--- src/rtl/lv8_pkg.sv ---
// Shared LEGv8 control definitions: sequencer states, decoder op classes and PC-select codes.
// Imported by the sequencer and by the instruction decoder.
package lv8_pkg;

  typedef enum logic [2:0] {
    S_IDLE    = 3'd0,
    S_FETCH   = 3'd1,
    S_IR_LOAD = 3'd2,
    S_DECODE  = 3'd3,
    S_MEM     = 3'd4,
    S_COMMIT  = 3'd5,
    S_HALT    = 3'd6,
    S_FAULT   = 3'd7
  } state_t;

  typedef enum logic [2:0] {
    OP_ALU    = 3'b000,
    OP_LOAD   = 3'b001,
    OP_STORE  = 3'b010,
    OP_BRANCH = 3'b011,
    OP_BR     = 3'b100,
    OP_NOP    = 3'b101,
    OP_ILL    = 3'b110,
    OP_HALT   = 3'b111
  } op_class_t;

  localparam logic [1:0] PC_HOLD = 2'b00;
  localparam logic [1:0] PC_INC  = 2'b01;
  localparam logic [1:0] PC_BR   = 2'b10;
  localparam logic [1:0] PC_REG  = 2'b11;

  function automatic logic [1:0] pc_sel_for(op_class_t c);
    case (c)
      OP_BRANCH: return PC_BR;
      OP_BR:     return PC_REG;
      default:   return PC_INC;
    endcase
  endfunction

endpackage

--- src/rtl/lv8_wait_timer.sv ---
// RAM wait watchdog: counts stalled cycles, expired flags the WAIT_MAX-th stalled cycle.
// Combinational expired (same cycle as the last tick); clear dominates tick.
module lv8_wait_timer #(
  parameter int WAIT_MAX = 8,
  parameter int W        = 8
) (
  input  logic clock,
  input  logic reset_n,
  input  logic clear,
  input  logic tick,
  output logic expired
);

  localparam logic [W-1:0] LAST = W'(WAIT_MAX - 1);

  logic [W-1:0] cnt;

  assign expired = tick && (cnt == LAST);

  always_ff @(posedge clock or negedge reset_n) begin
    if (!reset_n) begin
      cnt <= '0;
    end else if (clear) begin
      cnt <= '0;
    end else if (tick && !expired) begin
      cnt <= cnt + W'(1);
    end
  end

endmodule

--- src/rtl/lv8_mc_sequencer.sv ---
// Multicycle LEGv8 sequencer: 4 cycles per ALU/branch instruction, 5 for LOAD/STORE, all outputs registered.
// Stalls in FETCH/MEM until ram_ready; WAIT_MAX stalled cycles in a row ends in FAULT.
module lv8_mc_sequencer
  import lv8_pkg::*;
#(
  parameter int WAIT_MAX = 8,
  parameter int CNT_W    = 16
) (
  input  logic             clock,
  input  logic             reset_n,
  input  logic             start,
  input  logic [2:0]       op_class,
  input  logic             dec_wr,
  input  logic             dec_sfl,
  input  logic             ram_ready,
  output logic             RCS,
  output logic             RR,
  output logic             WRR,
  output logic             EN_ADDR_PC,
  output logic             EN_ADDR_ALU,
  output logic             IL,
  output logic [1:0]       PC_SEL,
  output logic             WR,
  output logic             SFL,
  output logic             busy,
  output logic             halted,
  output logic             fault,
  output logic [CNT_W-1:0] retire_count
);

  state_t    state;
  op_class_t cls;
  op_class_t op_cls;
  logic      lat_wr;
  logic      lat_sfl;
  logic      in_wait;
  logic      expired;

  assign op_cls  = op_class_t'(op_class);
  assign in_wait = (state == S_FETCH) || (state == S_MEM);

  lv8_wait_timer #(
    .WAIT_MAX (WAIT_MAX),
    .W        (8)
  ) u_wait_timer (
    .clock   (clock),
    .reset_n (reset_n),
    .clear   (!in_wait),
    .tick    (in_wait && !ram_ready),
    .expired (expired)
  );

  // Outputs are computed for the state being entered, so every strobe is a flop.
  always_ff @(posedge clock or negedge reset_n) begin
    if (!reset_n) begin
      state        <= S_IDLE;
      cls          <= OP_ALU;
      lat_wr       <= 1'b0;
      lat_sfl      <= 1'b0;
      RCS          <= 1'b0;
      RR           <= 1'b0;
      WRR          <= 1'b0;
      EN_ADDR_PC   <= 1'b0;
      EN_ADDR_ALU  <= 1'b0;
      IL           <= 1'b0;
      PC_SEL       <= PC_HOLD;
      WR           <= 1'b0;
      SFL          <= 1'b0;
      busy         <= 1'b0;
      halted       <= 1'b0;
      fault        <= 1'b0;
      retire_count <= '0;
    end else begin
      RCS         <= 1'b0;
      RR          <= 1'b0;
      WRR         <= 1'b0;
      EN_ADDR_PC  <= 1'b0;
      EN_ADDR_ALU <= 1'b0;
      IL          <= 1'b0;
      PC_SEL      <= PC_HOLD;
      WR          <= 1'b0;
      SFL         <= 1'b0;
      case (state)
        S_IDLE: begin
          if (start) begin
            state      <= S_FETCH;
            busy       <= 1'b1;
            RCS        <= 1'b1;
            RR         <= 1'b1;
            EN_ADDR_PC <= 1'b1;
          end
        end
        S_FETCH: begin
          if (ram_ready) begin
            state <= S_IR_LOAD;
            IL    <= 1'b1;
          end else if (expired) begin
            state <= S_FAULT;
            fault <= 1'b1;
            busy  <= 1'b0;
          end else begin
            RCS        <= 1'b1;
            RR         <= 1'b1;
            EN_ADDR_PC <= 1'b1;
          end
        end
        S_IR_LOAD: state <= S_DECODE;
        S_DECODE: begin
          cls     <= op_cls;
          lat_wr  <= dec_wr;
          lat_sfl <= dec_sfl;
          case (op_cls)
            OP_LOAD, OP_STORE: begin
              state       <= S_MEM;
              RCS         <= 1'b1;
              EN_ADDR_ALU <= 1'b1;
              RR          <= (op_cls == OP_LOAD);
              WRR         <= (op_cls == OP_STORE);
            end
            OP_HALT: begin
              state  <= S_HALT;
              halted <= 1'b1;
              busy   <= 1'b0;
            end
            OP_ILL: begin
              state <= S_FAULT;
              fault <= 1'b1;
              busy  <= 1'b0;
            end
            default: begin
              state  <= S_COMMIT;
              PC_SEL <= pc_sel_for(op_cls);
              WR     <= dec_wr && (op_cls == OP_ALU);
              SFL    <= dec_sfl && (op_cls == OP_ALU);
            end
          endcase
        end
        S_MEM: begin
          if (ram_ready) begin
            state  <= S_COMMIT;
            PC_SEL <= pc_sel_for(cls);
            WR     <= lat_wr && (cls == OP_LOAD);
            SFL    <= lat_sfl && (cls == OP_ALU);
          end else if (expired) begin
            state <= S_FAULT;
            fault <= 1'b1;
            busy  <= 1'b0;
          end else begin
            RCS         <= 1'b1;
            EN_ADDR_ALU <= 1'b1;
            RR          <= (cls == OP_LOAD);
            WRR         <= (cls == OP_STORE);
          end
        end
        S_COMMIT: begin
          state        <= S_FETCH;
          retire_count <= retire_count + CNT_W'(1);
          RCS          <= 1'b1;
          RR           <= 1'b1;
          EN_ADDR_PC   <= 1'b1;
        end
        S_HALT:  state <= S_HALT;
        S_FAULT: state <= S_FAULT;
      endcase
    end
  end

endmodule

--- config.mk ---
export PLATFORM = ihp-sg13g2
export DESIGN_NAME = lv8_mc_sequencer
export DESIGN_NICKNAME = d
export VERILOG_FILES = /design/src/rtl/lv8_pkg.sv /design/src/rtl/lv8_wait_timer.sv /design/src/rtl/lv8_mc_sequencer.sv
export SDC_FILE = /design/constraint.sdc
export NUM_CORES = 1
export LEC_CHECK = 0
export BUFFER_PORTS_ARGS = -buffer_cell sg13g2_buf_2
export CAP_MARGIN = 10
export CORE_MARGIN = 20
export CORE_UTILIZATION = 38
export CTS_BUF_LIST = sg13g2_buf_8
export CTS_CLUSTER_SIZE = 6
export DETAILED_ROUTE_END_ITERATION = 12
export GPL_TIMING_DRIVEN = 0
export PLACE_DENSITY = 0.65
export SYNTH_ARGS = -nofsm -noshare
export SYNTH_HDL_FRONTEND = slang
export SYNTH_HIERARCHICAL = 1
export SYNTH_SLANG_ARGS = --single-unit
export TNS_END_PERCENT = 1
--- constraint.sdc ---
create_clock -name clock -period 2.1 [get_ports clock]
set_input_delay 0.525 -clock clock [delete_from_list [all_inputs] [get_ports clock]]
set_output_delay 0.525 -clock clock [all_outputs]
set_load 0.005 [all_outputs]
==> impl_metrics.py, run 1 <==
metrics = {
    "status": {
        "status": "finished, final reports clean",
    },
    "synthesis": {
        "avgSynthCellArea_um2": 18.2,
        "yosysWarningCount": 4,
        "ys_seq_area_share_pct": 55.4,
        "synth_compound_area_share_pct": 10.4,
        "synth_mux_area_share_pct": 2.28,
        "yosysTopAreaCell": "dfrbpq_1",
        "synthXorXnorAreaFrac_pct": 6.56,
        "ys_top_cells_by_area": "dfrbpq_1, xnor2_1, o21ai_1",
        "synth_most_common_cell": "dfrbpq_1",
        "synth_top_area_share_pct": 55.4,
        "ys_ff_latch": 45,
        "yosys.area_share.simple_pct": 21.1,
        "syn_area_um2": 3980,
        "synth_flop_cell": "dfrbpq_1",
        "synth_comb_area_leader": "simple AND/OR/NAND/NOR gates",
        "yosysUniqueCellTypes": 30,
        "yosys-top-cells-count": "dfrbpq_1, o21ai_1, xnor2_1",
        "syn-num-nets": 228,
        "synthCells": 219,
    },
    "sta": {
        "min_period_ps": 1920,
        "worst_slew_pin_slew_ps": 271,
        "holdWs_ps": 277,
        "drv_slew": 0,
        "finalHoldViolations": 0,
        "fin_tns_setup_ps": 0,
        "fmax_mhz": 522,
        "skew_ps": 3.07,
        "drv_fanout": 0,
        "final.period_utilization_pct": 91.2,
        "grt_setup_unrepaired": "no",
        "setup_viol": 0,
        "worst_slack_ps": 184,
        "slew_headroom_pct": 89.2,
    },
    "power": {
        "power_density_nw_per_um2": 373,
        "irDropWorstVdd_mv": 5.49,
        "p_leak_nw": 361,
        "swShare_pct": 14.3,
        "p_comb_share_pct": 2.3,
        "p_int_w": 0.00149,
        "clockPowerShare_pct": 31.0,
        "power_frac_seq_pct": 66.6,
        "p_sw_w": 0.000249,
    },
    "cells_and_area": {
        "final_cell_area_um2": 4660,
        "final_nets": 291,
        "diodes": 0,
        "n_fill_cell": 577,
        "area_growth_pct": 17.0,
        "drive_gt1_share_pct": 19.4,
    },
    "cts": {
        "cts_tree": "built",
        "clk_latency_ps": 170,
        "clk_path_buf_depth": 2,
        "clkSlewWorstSetupHoldPaths_ps": 30,
        "cts_hold_buf": 0,
        "cts_root_buffer": "buf_8",
        "cts_sinks": 45,
        "cts_buffers": 9,
        "cts_max_level": 3,
    },
    "global_routing": {
        "grt_pass1_vias": 1736,
        "grt_antenna_before_repair": 0,
        "grt_pass1_wl_um": 10800,
        "grt.total_usage_pct": 4.91,
        "overflow": 0,
        "grt_max_degree": 9,
    },
    "drt": {
        "vias": 1799,
        "drc": 0,
        "drt_first_pass_iters": 4,
        "vias_per_cell": 6.36,
        "postRouteAntennaNets": 0,
        "drt_iter0_drc": 144,
        "detail_route.wl_per_cell_um": 25.1,
        "routed_wl_um": 7110,
    },
    "die": {
        "num_tap_cells": 0,
        "dieArea_um2": 20300,
        "fp.dieH_um": 142,
        "die-width_um": 142,
        "core_um2": 10000,
        "start_util_pct": 39.8,
        "fp-row-count": 26,
        "ios": 38,
    },
    "setup_path": {
        "crit_chain": "buf_1 > buf_1 > xor2_1 > nand2_2 > nor2_2 > and3_2 > and4_1 > nor2b_1 > a21oi_1 > o21ai_1 > o21ai_1",
        "cp-start-kind": "flip-flop",
        "crit_slowest_cell": "dfrbpq_1",
        "worstPathArrival_ps": 1970,
        "crit_buf_inv": 2,
        "rrSetupSlack_ps": 180,
        "slowest_delay_ps": 210,
        "critPathTopFamily": "simple AND/OR/NAND/NOR gates",
        "cp_max_fo": 8,
        "end_kind": "flip-flop",
        "crit_type": "flip-flop to flip-flop",
        "crit_required_ps": 2160,
    },
    "min_path": {
        "hp-class": "flip-flop to flip-flop",
    },
    "place": {
        "placed_cell_area_um2": 4410,
        "io_buffers": 36,
        "post-place-ws_ps": 84.0,
        "gp_congestion": 0.488,
        "dpl.hpwl_um": 5370,
    },
    "flow_run": {
        "drv_cap": 0,
    },
}
[worst paths after layout]
kind                                   from                to  depth (start not counted)
min                        retire_count[15]  retire_count[15]                          1
max reg2reg                        state[2]              busy                         11
min in group asynchronous           reset_n            lat_wr                          2
max                                state[2]              busy                         11
min reg2reg                retire_count[15]  retire_count[15]                          1
max in group asynchronous           reset_n       EN_ADDR_ALU                          4
[area by class of cell]
type                    count  area, um^2  share of cell area [%]
inverters                  14        76.2                    1.64
multi-input cells         151        1610                    34.7
clock inverters             3        16.3                   0.350
repair buffers             52         443                    9.50
plain buffers               9        92.5                    1.99
flip-flops and latches     45        2200                    47.3
clock buffers               9         212                    4.56
[cell families after synthesis]
family	Yosys count
xor+xnor	18
buf+inv	23
mux	5
simple gates	85
flops	45
compound gates	43
[power by group through the flow]
stage | logic (W) | clock network (W) | registers [W]
finish | 0.0000405 | 0.000539 | 0.00116
global route | 0.0000449 | 0.000585 | 0.00116
CTS | 0.0000408 | 0.000557 | 0.00116
detailed placement | 0.0000401 | 0 | 0.00117
global placement | 0.0000364 | 0 | 0.00117
floorplan | 0.0000137 | 0 | 0.00117
[per-layer routing]
metal	up-vias	GRT usage, %	routed length [um]	part of all wire (%)
Metal5	-	0	0	0
Metal4	0	0	221	3.1
Metal3	47	7.71	3280	46
Metal2	823	12.5	3610	51
Metal1	929	-	-	-
[timing repair]
item / CTS / global route
endpoints found under the hold margin: 0 / 0
setup buffers: 0 / 2
gates resized for setup: 0 / 2
endpoints found under the setup margin: 0 / 9
[layout by cell type, fill, tap and decap left out, types with 4 or more instances in the layout]
master	instances
or2_1	5
nor2_1	6
xnor2_1	15
nand4_1	11
inv_1	17
nand2_1	10
o21ai_1	19
a21oi_1	14
buf_2	38
mux2_1	5
a22oi_1	6
nor3_1	5
nand3_1	11
and2_1	8
nor2b_1	6
dfrbpq_1	45
buf_1	21
a21o_1	4
buf_8	10
[state kept, by name (all words and copies together), names as in the netlist, 2 cells and up]
register and count:
state 3, PC_SEL 2, cls 3, u_wait_timer/cnt 8, retire_count 16
[through the flow]
step,total power (W),instances,util (%)
5_1_grt,0.00179,283,46.6
4_1_cts,0.00175,281,46.4
3_5_place_dp,0.00121,269,44.1
6_report,0.00174,283,46.6
3_3_place_gp,0.00120,255,43.1
2_1_floorplan,0.00118,219,-
Power figures use the tool's default switching activity.
==> inputs of run 2 (changes only) <==
- CELL_PAD_IN_SITES_DETAIL_PLACEMENT: not set -> 1
- CELL_PAD_IN_SITES_GLOBAL_PLACEMENT: not set -> 2
- PLACE_DENSITY: 0.65 -> 0.88
==> run 2 against run 1 <==
Design area down 0.12%. Largest cell class unchanged. Register-to-register slack about the same. Non-clock buffer count down 1. Largest power group unchanged. Global-route usage up 0.51 points. Critical endpoint is now RR. Highest routed layer unchanged. Setup slack better by 15 ps. Die area unchanged.
==> impl_metrics.py, run 2 (synthesis results as in run 1) <==
metrics = {
    "status": {
        "status": "finished, final reports clean",
    },
    "place": {
        "placed_cell_area_um2": 4410,
        "placed_cells_incl_taps": 269,
        "gp_congestion": 0.470,
        "io_buffers": 36,
        "dpl.hpwl_um": 5810,
    },
    "sta": {
        "drv_fanout": 0,
        "drv_slew": 0,
        "fin_tns_setup_ps": 0,
        "slew_headroom_pct": 89.4,
        "final.period_utilization_pct": 90.5,
        "skew_ps": 2.31,
        "grt_setup_unrepaired": "no",
        "fmax_mhz": 526,
        "setup_viol": 0,
        "holdWs_ps": 278,
        "min_period_ps": 1900,
        "finalHoldViolations": 0,
        "worst_slew_pin_slew_ps": 265,
    },
    "global_routing": {
        "grt_pass1_wl_um": 12200,
        "overflow": 0,
        "grt.total_usage_pct": 5.42,
        "grt_pass1_vias": 1950,
        "grt_antenna_before_repair": 0,
        "grt_max_degree": 9,
    },
    "setup_path": {
        "crit_type": "flip-flop to flip-flop",
        "crit_required_ps": 2160,
        "reg2regPathDepth": 11,
        "cp-startpoint": "state[2]",
        "cp-start-kind": "flip-flop",
        "cp_max_fo": 8,
        "timing.rr.end": "RR",
        "r2r_start": "state[2]",
        "rrSetupSlack_ps": 200,
        "end_kind": "flip-flop",
        "worstPathArrival_ps": 1960,
    },
    "power": {
        "swShare_pct": 14.0,
        "power_frac_seq_pct": 66.9,
        "p_int_w": 0.00149,
        "p_leak_nw": 335,
        "p_comb_share_pct": 2.3,
        "clockPowerShare_pct": 30.8,
        "irDropWorstVdd_mv": 2.98,
        "power_density_nw_per_um2": 372,
        "p_sw_w": 0.000242,
    },
    "min_path": {
        "hp-class": "flip-flop to flip-flop",
        "worstHoldStart": "retire_count[15]",
        "hold_end": "retire_count[15]",
        "holdPathStages": 1,
    },
    "drt": {
        "detail_route.wl_per_cell_um": 27.0,
        "vias_per_cell": 6.23,
        "vias": 1758,
        "drt_iter0_drc": 73,
        "postRouteAntennaNets": 0,
        "drc": 0,
        "drt_first_pass_iters": 4,
        "routed_wl_um": 7600,
    },
    "cells_and_area": {
        "n_fill_cell": 672,
        "final_cell_area_um2": 4650,
        "instances_no_fill": 282,
        "seq_area_um2": 2200,
        "area_growth_pct": 16.9,
        "final_cell_mix": "dfrbpq_1, buf_2, buf_1, o21ai_1, inv_1",
        "final_nets": 290,
        "fin_util_pct": 46.5,
        "multi_input_area_um2": 1610,
        "largest-register": "retire_count",
        "final_common_cell": "dfrbpq_1",
        "reg.largest.list": "retire_count: 16 flops, u_wait_timer/cnt: 8 flops",
        "drive_gt1_share_pct": 19.9,
        "diodes": 0,
        "largest_reg_flops": 16,
    },
    "cts": {
        "cts_max_level": 3,
        "clkSlewWorstSetupHoldPaths_ps": 30,
        "clk_path_buf_depth": 2,
        "cts_hold_buf": 0,
        "clk_latency_ps": 170,
        "cts_root_buffer": "buf_8",
        "cts_buffers": 9,
        "cts_sinks": 45,
        "cts_tree": "built",
    },
    "die": {
        "core_um2": 10000,
        "fp.dieH_um": 142,
        "fp-row-count": 26,
        "ios": 38,
        "dieArea_um2": 20300,
        "num_tap_cells": 0,
        "die-width_um": 142,
        "start_util_pct": 39.8,
    },
    "flow_run": {
        "drv_cap": 0,
    },
}
## run 2: metal layers
metal	share of wire, %	global-route usage, %	up-vias	wire length, um
Metal5	0	0	-	0
Metal4	0.59	0	0	45
Metal3	47	9.23	14	3540
Metal2	53	12.8	812	4010
Metal1	-	-	932	-
## run 2: final cells by class
type / instances / share of cell area (%)
clock inverters: 3 / 0.351
plain buffers: 9 / 1.99
multi-input cells: 151 / 34.7
flip-flops and latches: 45 / 47.4
clock buffers: 9 / 4.56
repair buffers: 51 / 9.40
inverters: 14 / 1.64
## run 2: timing repair
action,in CTS,in global routing
cloned,0,0
endpoints found under the hold margin,0,0
resized for setup,1,2
setup buffers,0,1
pin swaps,0,1
endpoints found under the setup margin,4,8
## run 2: per-stage QoR
step / worst slack [ps] / total power (W)
detailed placement: -16.5 / 0.00121
CTS: 28.8 / 0.00175
global placement: 68.4 / 0.00120
finish: 199 / 0.00173
global route: 42.5 / 0.00178
floorplan: 437 / 0.00118
## run 2: critical path, stage by stage (launching register included)
cell,delay (ps)
dfrbpq_1,210
buf_1,120
buf_2,140
xor2_1,170
nand2_2,150
nor2_2,140
and3_2,210
and4_1,200
nor2_1,90
o21ai_1,140
a21oi_1,120
nand2b_1,100
## run 2: power groups by stage
stage | logic (W) | registers (W) | clock network [W]
6_report | 0.0000406 | 0.00116 | 0.000532
5_1_grt | 0.0000455 | 0.00116 | 0.000579
4_1_cts | 0.0000413 | 0.00116 | 0.000548
3_5_place_dp | 0.0000407 | 0.00117 | 0
3_3_place_gp | 0.0000366 | 0.00117 | 0
2_1_floorplan | 0.0000137 | 0.00117 | 0
## run 2: worst max path at each step
stage,cells after the start,to,slack [ps]
6_report,11,RR,200
5_1_grt,11,RR,40
2_1_floorplan,10,busy,440
4_1_cts,11,RR,30
3_3_place_gp,10,busy,70
3_5_place_dp,11,fault,-20
==> inputs of run 3 (changes only) <==
- RECOVER_POWER: not set -> 100
==> run 3 against run 2 <==
Via count rose by 0.34%. Largest cell class unchanged. Non-clock buffer count did not move. Fmax rose by 0.86%. Power barely moved. Sequential power barely moved.
==> impl_metrics.py, run 3 (synthesis results as in run 1) <==
metrics = {
    "drt": {
        "drt_iter0_drc": 78,
        "vias_per_cell": 6.26,
        "postRouteAntennaNets": 0,
        "vias": 1764,
        "drc": 0,
        "detail_route.wl_per_cell_um": 26.8,
        "drt_first_pass_iters": 4,
        "routed_wl_um": 7560,
    },
    "sta": {
        "setup_viol": 0,
        "grt_setup_unrepaired": "no",
        "fin_tns_setup_ps": 0,
        "min_period_ps": 1880,
        "slew_headroom_pct": 86.4,
        "drv_fanout": 0,
        "final.period_utilization_pct": 89.8,
        "drv_slew": 0,
        "worst_slack_ps": 215,
        "skew_ps": 2.60,
        "finalHoldViolations": 0,
        "worst_slew_pin_slew_ps": 340,
        "fmax_mhz": 531,
    },
    "global_routing": {
        "overflow": 0,
        "grt_antenna_before_repair": 0,
        "grt_pass1_wl_um": 12200,
        "grt_pass1_vias": 1950,
        "grt_max_degree": 9,
        "grt.total_usage_pct": 5.42,
    },
    "cts": {
        "cts_root_buffer": "buf_8",
        "clkSlewWorstSetupHoldPaths_ps": 30,
        "cts_sinks": 45,
        "cts_tree": "built",
        "clk_path_buf_depth": 2,
        "cts_buffers": 9,
        "cts_max_level": 3,
        "clk_latency_ps": 170,
    },
    "setup_path": {
        "rrSetupSlack_ps": 220,
        "cp_max_fo": 8,
        "reg2regPathDepth": 11,
        "worstPathArrival_ps": 1940,
        "crit_type": "flip-flop to flip-flop",
        "cp-start-kind": "flip-flop",
        "crit_required_ps": 2160,
        "end_kind": "flip-flop",
    },
    "die": {
        "dieArea_um2": 20300,
        "fp-row-count": 26,
        "ios": 38,
        "core_um2": 10000,
        "num_tap_cells": 0,
        "die-width_um": 142,
        "fp.dieH_um": 142,
        "start_util_pct": 39.8,
    },
    "cells_and_area": {
        "final_nets": 290,
        "diodes": 0,
        "largest-register": "retire_count",
        "final_cell_mix": "buf_1, dfrbpq_1, o21ai_1",
        "largest_reg_flops": 16,
        "area_growth_pct": 15.0,
        "drive_gt1_share_pct": 7.80,
        "n_fill_cell": 693,
        "final_common_cell": "buf_1",
        "reg.largest.list": "retire_count: 16 flops, u_wait_timer/cnt: 8 flops",
    },
    "place": {
        "gp_congestion": 0.470,
        "io_buffers": 36,
        "dpl.hpwl_um": 5810,
        "post-place-ws_ps": -16.5,
    },
    "power": {
        "power_density_nw_per_um2": 378,
        "p_leak_nw": 334,
        "irDropWorstVdd_mv": 4.97,
    },
    "status": {
        "status": "finished, final reports clean",
    },
    "flow_run": {
        "drv_cap": 0,
    },
    "min_path": {
        "hp-class": "flip-flop to flip-flop",
        "holdPathStages": 1,
    },
}
==> run 3: layout make-up <==
class	count	area [um^2]	share of cell area [%]
buffer	9	83.5	1.82
clock buffer	9	212	4.64
clock inverter	3	16.3	0.357
inverter	14	76.2	1.66
multi-input combinational	151	1600	35.0
sequential	45	2200	48.2
timing repair buffer	51	385	8.40
==> run 3: per-layer routing <==
metal   routed length [um]  up-vias  GRT usage [%]
Metal5                   0        -              0
Metal1                   -      931              -
Metal2                3960      820           12.8
Metal4                  64        0              0
Metal3                3530       13           9.23
==> run 3: through the flow <==
| stage | util [%] | total power [W] | hold slack, ps | instances | area [um^2] |
|---|---|---|---|---|---|
| 6_report | 45.8 | 0.00173 | 277 | 282 | 4580 |
| 5_1_grt | 45.8 | 0.00178 | 300 | 282 | 4580 |
| 3_5_place_dp | 44.1 | 0.00121 | 275 | 269 | 4410 |
| 3_3_place_gp | 43.1 | 0.00120 | 269 | 255 | 4310 |
| 2_1_floorplan | - | 0.00118 | 268 | 219 | 3980 |
| 4_1_cts | 46.4 | 0.00175 | 282 | 281 | 4640 |
==> run 3: path summary, 6_finish.rpt <==
path                                  startpoint                   to
max in group asynchronous                reset_n  u_wait_timer/cnt[1]
worst max-delay path                    state[2]                   RR
worst min register to register  retire_count[15]     retire_count[15]
worst min-delay path            retire_count[15]     retire_count[15]
worst max register to register          state[2]                   RR
min in group asynchronous                reset_n             state[0]
==> run 3: worst max-delay path, stage by stage, from the launching register on <==
cell,delay (ps)
dfrbpq_1,200
buf_1,110
buf_2,140
xor2_1,170
nand2_2,160
nor2_2,140
and3_2,210
and4_1,200
nor2_1,90
o21ai_1,140
a21oi_1,120
nand2b_1,100
==> run 3: report_power, final <==
part	switching, W	internal, W
logic	0.0000260	0.0000141
clock network	0.000213	0.000319
registers	0.00000353	0.00115
total	0.000243	0.00149
==> run 3: repair_timing <==
item,4_1_cts,5_1_grt
setup endpoints to repair,4,8
gates resized for setup,1,2
gates cloned,0,0
setup buffers,0,1
pin swaps,0,1
hold buffers,0,0
